`config.mk`:
```
export PLATFORM = asap7
export DESIGN_NAME = timebase_gen_flat
export DESIGN_NICKNAME = d
export VERILOG_FILES = /design/src/rtl/timebase_gen_if.sv /design/src/rtl/timebase_gen.sv /design/src/flat_wrapper.sv
export SDC_FILE = /design/constraint.sdc
export NUM_CORES = 1
export LEC_CHECK = 0
export ABC_AREA = 1
export BUFFER_PORTS_ARGS = -buffer_cell BUFx2_ASAP7_75t_R
export CAP_MARGIN = 30
export CORE_ASPECT_RATIO = 0.8
export CORE_MARGIN = 3
export CORE_UTILIZATION = 50
export CORNER = WC
export DETAILED_ROUTE_END_ITERATION = 6
export PLACE_DENSITY = 0.7
export SLEW_MARGIN = 20
export SYNTH_ARGS = -nofsm -noshare
export SYNTH_HDL_FRONTEND = slang
export SYNTH_SLANG_ARGS = --single-unit
```
`constraint.sdc`:
```
# times in ps, capacitances in fF
create_clock -name clk -period 465 [get_ports clk]
set_input_delay 116.25 -clock clk [delete_from_list [all_inputs] [get_ports clk]]
set_output_delay 116.25 -clock clk [all_outputs]
set_load 0.5 [all_outputs]
```
`src/rtl/timebase_gen_if.sv`:
```
// Control and status bundle for timebase_gen: run/clear in, square wave, tick and elapsed count out.
interface timebase_gen_if #(
   parameter int ELAPSED_W = 16
);
   logic                 start;
   logic                 clear;
   logic                 sq;
   logic                 tick;
   logic [ELAPSED_W-1:0] elapsed;
   logic                 sat;

   modport master (output start, clear, input sq, tick, elapsed, sat);
   modport slave  (input start, clear, output sq, tick, elapsed, sat);
endinterface

```
`src/rtl/timebase_gen.sv`:
```
// Timebase: sq/tick at TICK_HZ from clk, saturating elapsed count; all outputs registered, first tick HALF edges after reset.
// No backpressure; start=0 freezes state. TIMEBASE_BCD_EN selects packed-BCD elapsed instead of binary.
module timebase_gen #(
   parameter int CLK_HZ    = 50_000_000,
   parameter int TICK_HZ   = 10,
   parameter int CNT_W     = 32,
   parameter int ELAPSED_W = 16
) (
   input logic           clk,
   input logic           rst,
   timebase_gen_if.slave bus
);
   localparam int HALF = CLK_HZ / (2 * TICK_HZ);
   localparam logic [CNT_W-1:0] LAST = CNT_W'(HALF - 1);

   logic [CNT_W-1:0]     cnt;
   logic                 sq_q;
   logic                 tick_q;
   logic                 sat_q;
   logic [ELAPSED_W-1:0] elapsed_q;
   logic [ELAPSED_W-1:0] elapsed_inc;
   logic                 wrap;

   assign wrap = (cnt == LAST);

`ifdef TIMEBASE_BCD_EN
   localparam int DIGITS = ELAPSED_W / 4;
   localparam logic [ELAPSED_W-1:0] MAX = {DIGITS{4'h9}};

   // Decimal increment: each digit wraps 9->0 and passes the carry up within the cycle.
   always_comb begin
      logic carry;
      elapsed_inc = elapsed_q;
      carry       = 1'b1;
      for (int i = 0; i < DIGITS; i++) begin
         if (carry) begin
            if (elapsed_q[4*i +: 4] == 4'd9) begin
               elapsed_inc[4*i +: 4] = 4'd0;
            end else begin
               elapsed_inc[4*i +: 4] = elapsed_q[4*i +: 4] + 4'd1;
               carry                 = 1'b0;
            end
         end
      end
   end
`else
   localparam logic [ELAPSED_W-1:0] MAX = '1;

   assign elapsed_inc = elapsed_q + ELAPSED_W'(1);
`endif

   always_ff @(posedge clk) begin
      if (rst || bus.clear) begin
         cnt       <= '0;
         sq_q      <= 1'b0;
         tick_q    <= 1'b0;
         elapsed_q <= '0;
         sat_q     <= 1'b0;
      end else if (bus.start) begin
         if (wrap) begin
            cnt    <= '0;
            sq_q   <= ~sq_q;
            tick_q <= ~sq_q;
            // Only the rising half advances the count; at MAX the count holds but sq/tick keep going.
            if (!sq_q && (elapsed_q != MAX)) begin
               elapsed_q <= elapsed_inc;
               sat_q     <= (elapsed_inc == MAX);
            end
         end else begin
            cnt    <= cnt + CNT_W'(1);
            tick_q <= 1'b0;
         end
      end else begin
         tick_q <= 1'b0;
      end
   end

   assign bus.sq      = sq_q;
   assign bus.tick    = tick_q;
   assign bus.elapsed = elapsed_q;
   assign bus.sat     = sat_q;
endmodule

```
`src/flat_wrapper.sv`:
```
// flat-port wrapper written by rule: the top's interface ports become plain ports
module timebase_gen_flat 
#(
   parameter int CLK_HZ    = 50_000_000,
   parameter int TICK_HZ   = 10,
   parameter int CNT_W     = 32,
   parameter int ELAPSED_W = 16
)
  (clk, rst, bus_start, bus_clear, bus_sq, bus_tick, bus_elapsed, bus_sat);
  timebase_gen_if #(.ELAPSED_W(ELAPSED_W)) bus_i ();
  input logic clk;
  input logic rst;
  input wire logic [$bits(bus_i.start)-1:0] bus_start;
  input wire logic [$bits(bus_i.clear)-1:0] bus_clear;
  output wire logic [$bits(bus_i.sq)-1:0] bus_sq;
  output wire logic [$bits(bus_i.tick)-1:0] bus_tick;
  output wire logic [$bits(bus_i.elapsed)-1:0] bus_elapsed;
  output wire logic [$bits(bus_i.sat)-1:0] bus_sat;
  assign bus_i.start = bus_start;
  assign bus_i.clear = bus_clear;
  assign bus_sq = bus_i.sq;
  assign bus_tick = bus_i.tick;
  assign bus_elapsed = bus_i.elapsed;
  assign bus_sat = bus_i.sat;
  timebase_gen #(.CLK_HZ(CLK_HZ), .TICK_HZ(TICK_HZ), .CNT_W(CNT_W), .ELAPSED_W(ELAPSED_W)) u_core (.clk(clk), .rst(rst), .bus(bus_i));
endmodule
```
* Word-level counts from Yosys, hierarchy flattened
Index checks and enable logic that the tools add are counted.
** Storage, ports and cells
- Flip-flop bits (word level) :: 51
- Word-level logic and storage cells :: 20
- Input port bits :: 4
- Output and inout port bits :: 19
- ROM bits :: 0
- Bits in writable memories :: 0
- Latch bits :: 0
- Memories :: 0
** Cells by class
- Mux-type cells :: 1
- Div/mod/pow operators :: 0
- Shift-type cells :: 0
- Bitwise logic cells :: 3
- $lt $le $gt $ge :: 0
- Equal/unequal tests :: 3
- Multipliers :: 0
- $add $sub $neg :: 2
- Reduce and logical (&&, ||, !) cells :: 6
** Operators by type and width (number)
- adder 32 x 1 -> 32 bit (second input constant) :: 1
- == test 32 x 22 -> 1 bit (second input constant) :: 1
- 2-to-1 mux 32 bit :: 1
- adder 16 x 1 -> 16 bit (second input constant) :: 1
- == test 16 bit (second input constant) :: 1
- != test 16 bit (second input constant) :: 1
- NOT 1 bit :: 3
- AND reduction 3 bit :: 1
- OR reduction 3 bit :: 1
- AND reduction 2 bit :: 1
- logical AND 1 bit :: 1
- zero test 1 bit :: 1
- logical OR 1 bit :: 1

* Logic depth before layout (Yosys ltp)
Gate-level depths: netlist of run 1.
- Depth in word-level cells :: 3
- Mapped depth :: 12
- Depth with buffers taken out :: 11

* Worst setup path before layout of run 1
OpenSTA, ideal clock, no wires.
- Path type :: register to register
- Start point :: reg u_core.elapsed_q[0] (netlist: u_core.bus.elapsed[0])
- End point :: reg u_core.elapsed_q[1] (netlist: u_core.bus.elapsed[1])
- Arrival time :: 404.0 ps
- Path buffers :: 1
- Setup time :: 29.9 ps
- Data required time :: 435.1 ps
- Clock period less this slack :: 433.9 ps
- Cell stages (with the launch flop) :: 9
- Setup slack :: 31.1 ps
- Cells stage by stage :: DFFHQNx1 -> NOR2x2 -> NAND2x2 -> NOR2x2 -> NAND2x2 -> NAND2x2 -> BUFx6f -> OR3x1 -> AOI21x1
** Between the ends
- Cells in the longest elaborated chain, start to end :: 3
- Elaborated cells between the ends (all ways) :: 4
- Classes of those cells :: add/sub (1); eq/ne (1); reduce/logical (2)
** Ends and longest elaborated chain
- from (decl) :: RTL line timebase_gen.sv:20 : logic [ELAPSED_W-1:0] elapsed_q;
- from (signal assigned) :: RTL line timebase_gen.sv:66 : elapsed_q <= elapsed_inc;
- parallel branches: the longest is 3 deep, another holds adder 16 x 1 -> 16 bit
Parallel ways; which one is timed is not known.
A chain may end at the register's enable or synchronous reset.

* Worst setup path in the final report of run 1
- Start point :: reg u_core.cnt[0]
- End point :: reg u_core.elapsed_q[15] (netlist: u_core.bus.elapsed[15])
** Between the ends
- Cells in the longest elaborated chain, start to end :: 2
** Ends and longest elaborated chain
- from (decl) :: RTL line timebase_gen.sv:16 : logic [CNT_W-1:0] cnt;
- from (signal assigned) :: RTL line timebase_gen.sv:70 : cnt <= cnt + CNT_W'(1);
- == test 32 x 22 -> 1 bit :: RTL line timebase_gen.sv:24 : assign wrap = (cnt == LAST);
- AND reduction 3 bit (no line)
Every way passes these cells.

==> results of run 1 <==
-- where the power goes --
group / switching (W) / total [W] / internal [W] / leakage, nW
Clock: 0.0000335 / 0.0000596 / 0.0000261 / 15.4
Combinational: 0.00000389 / 0.00000605 / 0.00000160 / 556
Sequential: 0.000000178 / 0.000102 / 0.000101 / 128
Total: 0.0000376 / 0.000167 / 0.000129 / 699
-- logic make-up (layout without fill, tap and decap cells) --
family	count (synthesis)	in the layout	synth area share, %
buf+inv	75	117	8.15
flops	51	51	29.7
xor+xnor	11	11	3.52
compound gates	79	79	17.1
simple gates	212	212	41.5
-- sequential cells by signal, indices dropped and copies added, names as in the netlist --
register            count
u_core.bus.tick         1
u_core.bus.elapsed     16
u_core.cnt             32
u_core.bus.sq           1
u_core.bus.sat          1
-- cell usage in the layout, fill, tap and decap left out, types with 2 or more instances in the layout --
cell,count
INVx1,54
DFFHQNx1,51
NAND2x1,48
BUFx2,48
NOR2x1,46
AND3x1,31
AOI21x1,26
AND2x2,23
AO21x1,23
OR3x1,20
AND4x1,14
OAI21x1,14
OA21x2,11
NAND3x1,10
XOR2x2,10
NOR3x1,8
BUFx4,5
NAND2x2,4
INVx2,3
NOR2x2,3
OA211x2,2
AOI211x1,2
BUFx6f,2
-- how the worst max path moves through the flow --
stage                                        from                             endpoint  slack [ps]  cells past startpoint
6_report               u_core.cnt[0]$_SDFFE_PP0P_  u_core.bus.elapsed[15]$_SDFFE_PP0P_          19                      9
5_1_grt                u_core.cnt[0]$_SDFFE_PP0P_  u_core.bus.elapsed[15]$_SDFFE_PP0P_         0.6                      9
2_1_floorplan  u_core.bus.elapsed[0]$_SDFFE_PP0P_   u_core.bus.elapsed[1]$_SDFFE_PP0P_          31                      8
4_1_cts                u_core.cnt[0]$_SDFFE_PP0P_  u_core.bus.elapsed[13]$_SDFFE_PP0P_          22                      9
3_5_place_dp           u_core.cnt[0]$_SDFFE_PP0P_  u_core.bus.elapsed[13]$_SDFFE_PP0P_          29                      9
3_3_place_gp           u_core.cnt[4]$_SDFFE_PP0P_          u_core.cnt[29]$_SDFFE_PP0P_          32                      8
-- worst reg2reg max path, stage delays in order (launching register included) --
cell	delay (ps)
DFFHQNx1	107
NOR2x2	37
NAND2x2	24
INVx1	22
NAND3x1	23
NOR2x1	32
NAND3x2	46
INVx2	60
AO21x1	54
AOI21x1	19
-- through the flow --
step           power, W  cell area, um2  instances  utilization [%]  hold WS (ps)
2_1_floorplan  0.000111            50.1        428                -          88.9
3_3_place_gp   0.000112            54.4        526             56.6          88.3
3_5_place_dp   0.000112            54.4        526             56.6          88.2
4_1_cts        0.000168            55.3        534             57.5          89.7
5_1_grt        0.000172            55.3        534             57.5          94.0
6_report       0.000167            55.3        534             57.5          89.7
-- routing by layer --
| layer | GRT usage, % | share of wire, % |
|---|---|---|
| M7 | 0 | 0 |
| M6 | 0 | 0 |
| M5 | 0.617 | 0.89 |
| M4 | 1.74 | 9.8 |
| M3 | 8.15 | 43 |
| M2 | 12.1 | 47 |
-- area by class of cell --
class                           instances  share of cell area (%)
Timing Repair Buffer                   51                    7.02
Tap cell                               64                    3.38
Clock buffer                            7                    1.50
Multi-Input combinational cell        302                    56.3
Sequential cell                        51                    26.9
Inverter                               58                    4.75
Clock inverter                          1                   0.132
==> impl_metrics.json, run 1 <==
{
  "critPathBufInv": 2,
  "clk_pin_slew_ps": 47,
  "htreeDepth": 2,
  "detail_route.wl_per_cell_um": 1.90,
  "cts.path.max_buffers": 2,
  "grt_pass1_wl_um": 1600,
  "final-seq-area_um2": 14.9,
  "grt_use_total_pct": 4.67,
  "hold_viol_final": 0,
  "routed_via_density": 6.92,
  "holdPathEnd": "u_core.cnt[14]$_SDFFE_PP0P_",
  "final-setup-viol-count": 0,
  "multiInputGateArea_um2": 31.1,
  "r2r-start": "u_core.cnt[0]$_SDFFE_PP0P_",
  "r2r-end": "u_core.bus.elapsed[15]$_SDFFE_PP0P_",
  "synth_flop_cell": "DFFHQNx1",
  "worstHoldPathCells": 1,
  "setup_slack_ps": 19.0,
  "wl_um": 1010,
  "core_area_um2": 96.1,
  "yosysWarningCount": 1,
  "ctsHoldBuffers": 0,
  "synth.most_common_cell": "INVx1",
  "r2r_slack_ps": 19,
  "min_path_type": "reg2reg",
  "fin_skew_ps": 7.48,
  "synth.distinct_cells": 32,
  "grt_max_degree": 26,
  "slowest_stage": "DFFHQNx1",
  "yosys_register_bits": 51,
  "pin_count": 23,
  "cts-resized-gates": 0,
  "port_buffers": 22,
  "start_kind": "flip-flop",
  "drv_slew": 0,
  "die_x_um": 17.2,
  "tns_ps": 0,
  "syn_nets": 432,
  "fmax_ghz": 2.24,
  "yosys-top-cells-area": "DFFHQNx1 (30%), NAND2x1 (8.4%), NOR2x1 (8.0%)",
  "drt_pass1_iterations": 3,
  "min_from": "u_core.cnt[14]$_SDFFE_PP0P_",
  "syn_avg_cell_area_um2": 0.117,
  "peakVddDrop_uv": 2140,
  "reg2reg_depth": 9,
  "synthTopCellsByCount": "INVx1 (55), DFFHQNx1 (51), NAND2x1 (48), NOR2x1 (46), AND3x1 (31)",
  "syn_area_um2": 50.1,
  "postCtsSetupRepairBufs": 0,
  "grt_pass1_vias": 3215,
  "cap_violations": 0,
  "row_count": 32,
  "crit_family": "simple AND/OR/NAND/NOR gates",
  "synthArstFlopShare_pct": 0,
  "gp_congestion": 0.567,
  "synth-seq-area-share_pct": 29.7,
  "min_period_ps": 446,
  "dp_slack_ps": 29.4,
  "fp.dieH_um": 15.0,
  "worstPathRequired_ps": 525,
  "synth_area_leader_cell": "DFFHQNx1",
  "route.detailed.drc": 0,
  "hpwl_um": 797,
  "drive_above_1_share_pct": 25.5,
  "worst-path-max-fanout": 16,
  "vias": 3697,
  "p_leak_nw": 699,
  "cts_buffers": 5,
  "drt_iter0_drc": 57,
  "dieArea_um2": 257,
  "route.m4.wl_um": 99,
  "worstPathCellList": "NOR2x2 -> NAND2x2 -> INVx1 -> NAND3x1 -> NOR2x1 -> NAND3x2 -> INVx2 -> AO21x1 -> AOI21x1",
  "yosysTopAreaCellShare_pct": 29.7,
  "end_kind": "flip-flop",
  "rsz0062_at_grt": "no",
  "tightest_slew_ps": 231,
  "diodes": 0,
  "synth_cells": 428,
  "nets": 473,
  "overflow": 0,
  "arrival_ps": 506,
  "critPathMaxStageDelay_ps": 107,
  "slew_headroom_pct": 27.9,
  "cts-root-buf": "BUFx4",
  "start_util_pct": 52.1,
  "fill_cells": 523,
  "path_class": "reg2reg",
  "cts_tree": "done",
  "p_per_area_nw_per_um2": 3030,
  "min_period_over_period_pct": 95.9,
  "outcome": "complete, no violations",
  "antenna_left": 0,
  "insertion_delay_ps": 87,
  "dr_wl_m3_um": 431,
  "wl_m2_um": 473,
  "cts.sinks": 51,
  "area_growth_pct": 10.4
}
(Power assumes the default switching activity.)
==> inputs of run 2 (changes only) <==
--- a/config.mk
+++ b/config.mk
@@ -13,7 +13,7 @@
 export CORE_UTILIZATION = 50
 export CORNER = WC
 export DETAILED_ROUTE_END_ITERATION = 6
-export PLACE_DENSITY = 0.7
+export PLACE_DENSITY = 0.67
 export SLEW_MARGIN = 20
 export SYNTH_ARGS = -nofsm -noshare
 export SYNTH_HDL_FRONTEND = slang
==> impl_metrics.json, run 2 (same netlist as run 1, synthesis figures left out) <==
{
  "power.total_w": 0.000156,
  "min_period_over_period_pct": 97.4,
  "cap_violations": 0,
  "hpwl_um": 819,
  "drt_pass1_iterations": 3,
  "arrival_ps": 519,
  "worstPathRequired_ps": 531,
  "drv_slew": 0,
  "routed_via_density": 6.70,
  "path_class": "reg2reg",
  "rsz0062_at_grt": "no",
  "wl_um": 1030,
  "outcome": "complete, no violations",
  "ctsHoldBuffers": 0,
  "hold_viol_final": 0,
  "diodes": 0,
  "gp_congestion": 0.585,
  "cts-root-buf": "BUFx4",
  "fin_skew_ps": 5.15,
  "grt_pass1_wl_um": 1650,
  "final-setup-viol-count": 0,
  "p_leak_nw": 702,
  "worstPathCellList": "NOR2x1 -> NAND2x1 -> NOR2x1 -> AND2x2 -> NAND3x1 -> NOR2x1 -> NAND2x1 -> AND3x1",
  "top_register": "u_core.cnt",
  "drt_iter0_drc": 66,
  "end_kind": "flip-flop",
  "insertion_delay_ps": 84,
  "min_path_type": "in2reg",
  "start_kind": "flip-flop",
  "p_per_area_nw_per_um2": 2810,
  "area_growth_pct": 10.8,
  "start_util_pct": 52.1,
  "final_cell_mix": "BUFx2 (57), INVx1 (54), DFFHQNx1 (51)",
  "vias": 3617,
  "fill_cells": 560,
  "overflow": 0,
  "route.detailed.drc": 0,
  "cts_tree": "done",
  "cts.sinks": 51,
  "worst-path-max-fanout": 5,
  "slew_headroom_pct": 53.5,
  "crit_top_cell": "NOR2x1",
  "place_area_um2": 54.9,
  "drive_above_1_share_pct": 26.5,
  "nets": 481,
  "clk_pin_slew_ps": 40,
  "grt_pass1_vias": 3279,
  "postCtsSetupRepairBufs": 0,
  "core_area_um2": 96.1,
  "largest_reg_flops": 32,
  "fp.dieH_um": 15.0,
  "cts.path.max_buffers": 2,
  "grt_max_degree": 22,
  "cts-resized-gates": 0,
  "fmax_ghz": 2.21,
  "cts_buffers": 5,
  "final_common_cell": "BUFx2",
  "grt_use_total_pct": 4.86,
  "die_x_um": 17.2,
  "htreeDepth": 2,
  "min_period_ps": 453,
  "hold_slack_ps": 81.7,
  "tns_ps": 0,
  "critPathMaxStageDelay_ps": 109,
  "dieArea_um2": 257,
  "tightest_slew_ps": 149,
  "port_buffers": 22,
  "detail_route.wl_per_cell_um": 1.91,
  "pin_count": 23,
  "row_count": 32,
  "stdcell_area_um2": 55.5,
  "peakVddDrop_uv": 2650,
  "antenna_left": 0,
  "slowest_stage": "DFFHQNx1"
}
==> run 2: cell count changes in the layout (fill, tap and decap cells not counted) <==
cell,previous run,this run
BUFx2,48,57
BUFx10,1,0
BUFx4f,1,0
BUFx5,0,1
BUFx6f,2,1
INVx3,1,0
==> run 2: final timing paths <==
path                                             startpoint                     endpoint  slack (ps)  cells after the start
worst min register to register  u_core.cnt[14]$_SDFFE_PP0P_  u_core.cnt[14]$_SDFFE_PP0P_          92                      1
worst max-delay path             u_core.cnt[4]$_SDFFE_PP0P_  u_core.cnt[20]$_SDFFE_PP0P_          12                      8
worst max register to register   u_core.cnt[4]$_SDFFE_PP0P_  u_core.cnt[20]$_SDFFE_PP0P_          12                      8
worst min-delay path                              bus_start   u_core.cnt[7]$_SDFFE_PP0P_          82                      3
==> run 2: per-layer routing <==
metal  vias to the layer above  wire length [um]  track usage [%]
M1                        1492                 -                -
M2                        1953               497             12.7
M3                         152               429             8.41
M4                          20                97             1.68
M5                           0                10            0.740
M6                           0                 0                0
M7                           -                 0                0
==> run 2: area by class of cell <==
| cell class | count | area (um2) | share of cell area [%] |
|---|---|---|---|
| inverter | 58 | 2.62 | 4.73 |
| sequential | 51 | 14.9 | 26.8 |
| clock buffer | 6 | 0.583 | 1.05 |
| multi-input combinational | 302 | 31.1 | 56.1 |
| tap | 64 | 1.87 | 3.36 |
| timing repair buffer | 59 | 4.43 | 7.99 |
==> run 2: critical path: cells and delay by family (launching register included) <==
family	cells	cell delay [ps]
flip-flops	1	109
AND/OR/NAND/NOR	8	322
==> run 2: metrics by stage <==
step,setup slack [ps],instances,utilization [%]
global route,0.490,540,57.8
detailed placement,26.5,534,57.1
finish,12.0,540,57.8
global placement,27.3,534,57.1
floorplan,31.1,428,-
CTS,19.3,540,57.8
==> run 2: where the power goes <==
part,switching [W],internal [W],leakage (nW)
Sequential,0.000000174,0.000102,128
Combinational,0.00000400,0.00000178,565
Clock,0.0000306,0.0000170,9.19
==> inputs of run 3 (changes only) <==
--- a/config.mk
+++ b/config.mk
@@ -14,6 +14,8 @@
 export CORNER = WC
 export DETAILED_ROUTE_END_ITERATION = 6
 export PLACE_DENSITY = 0.67
+export REMOVE_ABC_BUFFERS = 1
+export SKIP_CTS_REPAIR_TIMING = 1
 export SLEW_MARGIN = 20
 export SYNTH_ARGS = -nofsm -noshare
 export SYNTH_HDL_FRONTEND = slang
==> impl_metrics.json, run 3 (same netlist as run 1, synthesis figures left out) <==
{
  "drv_slew": 0,
  "route.m4.wl_um": 99,
  "fin_skew_ps": 5.69,
  "crit_top_cell": "NAND2x2",
  "final_common_cell": "INVx1",
  "hold_viol_final": 0,
  "grt_pass1_wl_um": 1640,
  "fmax_ghz": 2.28,
  "overflow": 0,
  "fp.dieH_um": 15.0,
  "top_register": "u_core.cnt",
  "nets": 473,
  "port_buffers": 22,
  "grt_max_degree": 29,
  "cts_buffers": 5,
  "rsz0062_at_grt": "no",
  "slew_headroom_pct": 54.1,
  "drive_above_1_share_pct": 25.7,
  "path_class": "reg2reg",
  "critPathMaxStageDelay_ps": 108,
  "tightest_slew_ps": 147,
  "row_count": 32,
  "dp.cells": 525,
  "critPathBufInv": 1,
  "grt_pass1_vias": 3299,
  "die_x_um": 17.2,
  "pin_count": 23,
  "routed_via_density": 6.73,
  "r2r-end": "u_core.bus.elapsed[10]$_SDFFE_PP0P_",
  "dr_wl_m3_um": 427,
  "r2r-start": "u_core.bus.elapsed[2]$_SDFFE_PP0P_",
  "largest_reg_flops": 32,
  "antenna_left": 0,
  "hpwl_um": 792,
  "hold_slack_ps": 85.3,
  "worstPathRequired_ps": 529,
  "min_path_type": "in2reg",
  "outcome": "complete, no violations",
  "htreeDepth": 2,
  "slowest_stage": "DFFHQNx1",
  "route.detailed.drc": 0,
  "cts.path.max_buffers": 2,
  "final-setup-viol-count": 0,
  "cts_tree": "done",
  "detail_route.wl_per_cell_um": 1.90,
  "end_kind": "flip-flop",
  "min_period_ps": 439,
  "wl_um": 1010,
  "gp_congestion": 0.575,
  "drt_pass1_iterations": 4,
  "cts.sinks": 51,
  "worst-path-max-fanout": 18,
  "grt_use_total_pct": 4.82,
  "cp_num_cells": 8,
  "worstPathCellList": "NOR2x1 -> NAND2x2 -> NOR2x2 -> NAND2x2 -> NAND2x2 -> INVx4 -> AO21x1 -> AOI21x1",
  "fin_util_pct": 58.2,
  "insertion_delay_ps": 87,
  "reg2reg_depth": 8,
  "p_leak_nw": 715,
  "r2r_slack_ps": 26,
  "start_kind": "flip-flop",
  "fin_cells": 534,
  "min_period_over_period_pct": 94.5,
  "cap_violations": 0,
  "clk_pin_slew_ps": 46,
  "core_area_um2": 96.1,
  "start_util_pct": 52.1,
  "area_growth_pct": 11.8,
  "crit_end": "u_core.bus.elapsed[10]$_SDFFE_PP0P_",
  "p_per_area_nw_per_um2": 3560,
  "crit_family": "simple AND/OR/NAND/NOR gates",
  "power.total_w": 0.000199,
  "dieArea_um2": 257,
  "vias": 3595,
  "critPathLaunch": "u_core.bus.elapsed[2]$_SDFFE_PP0P_",
  "peakVddDrop_uv": 4550,
  "place_area_um2": 54.3,
  "wl_m2_um": 471,
  "final_cell_mix": "INVx1 (54), DFFHQNx1 (51), NAND2x1 (48), BUFx2 (48), NOR2x1 (46)",
  "stdcell_area_um2": 56.0,
  "drt_iter0_drc": 135,
  "arrival_ps": 504,
  "cts-root-buf": "BUFx4",
  "diodes": 0
}
## run 3: worst min-delay path by stage
| stage | end | depth (start not counted) | slack [ps] | startpoint |
|---|---|---|---|---|
| 6_report | u_core.cnt[7]$_SDFFE_PP0P_ | 3 | 85 | bus_start |
| 5_1_grt | u_core.cnt[7]$_SDFFE_PP0P_ | 3 | 84 | bus_start |
| 4_1_cts | u_core.cnt[7]$_SDFFE_PP0P_ | 3 | 84 | bus_start |
| 3_5_place_dp | u_core.cnt[14]$_SDFFE_PP0P_ | 1 | 95 | u_core.cnt[14]$_SDFFE_PP0P_ |
| 3_3_place_gp | u_core.cnt[14]$_SDFFE_PP0P_ | 1 | 94 | u_core.cnt[14]$_SDFFE_PP0P_ |
| 2_1_floorplan | u_core.cnt[14]$_SDFFE_PP0P_ | 1 | 89 | u_core.cnt[14]$_SDFFE_PP0P_ |
## run 3: final cells by class
cell class,instances,area [um2]
inverters,58,2.62
repair buffers,51,3.88
fillers,542,40.1
well taps,64,1.87
multi-input cells,302,31.1
clock buffers,8,1.59
flip-flops and latches,51,14.9
## run 3: power breakdown
group / internal (W) / switching [W] / total (W)
Sequential: 0.000101 / 0.000000177 / 0.000102
Combinational: 0.00000174 / 0.00000386 / 0.00000615
Clock: 0.0000560 / 0.0000355 / 0.0000916
## run 3: worst reg2reg max path: stages, from the launching register on
cell and delay, ps:
DFFHQNx1 108, NOR2x1 39, NAND2x2 31, NOR2x2 27
NAND2x2 21, NAND2x2 66, INVx4 58, AO21x1 49
AOI21x1 19
## run 3: per-layer routing
metal  part of all wire [%]  vias up  track usage [%]
M2                       46     1925             12.6
M6                        0        0                0
M3                       42      177             8.30
M4                      9.8       16             1.68
M1                        -     1477                -
M5                      1.4        0            0.817
M7                        0        -                0
## run 3: per-stage QoR
stage,setup slack (ps),TNS [ps]
floorplan,-70.4,-762
global placement,21.6,0
detailed placement,16.5,0
CTS,4.83,0
global route,0.356,0
finish,25.6,0
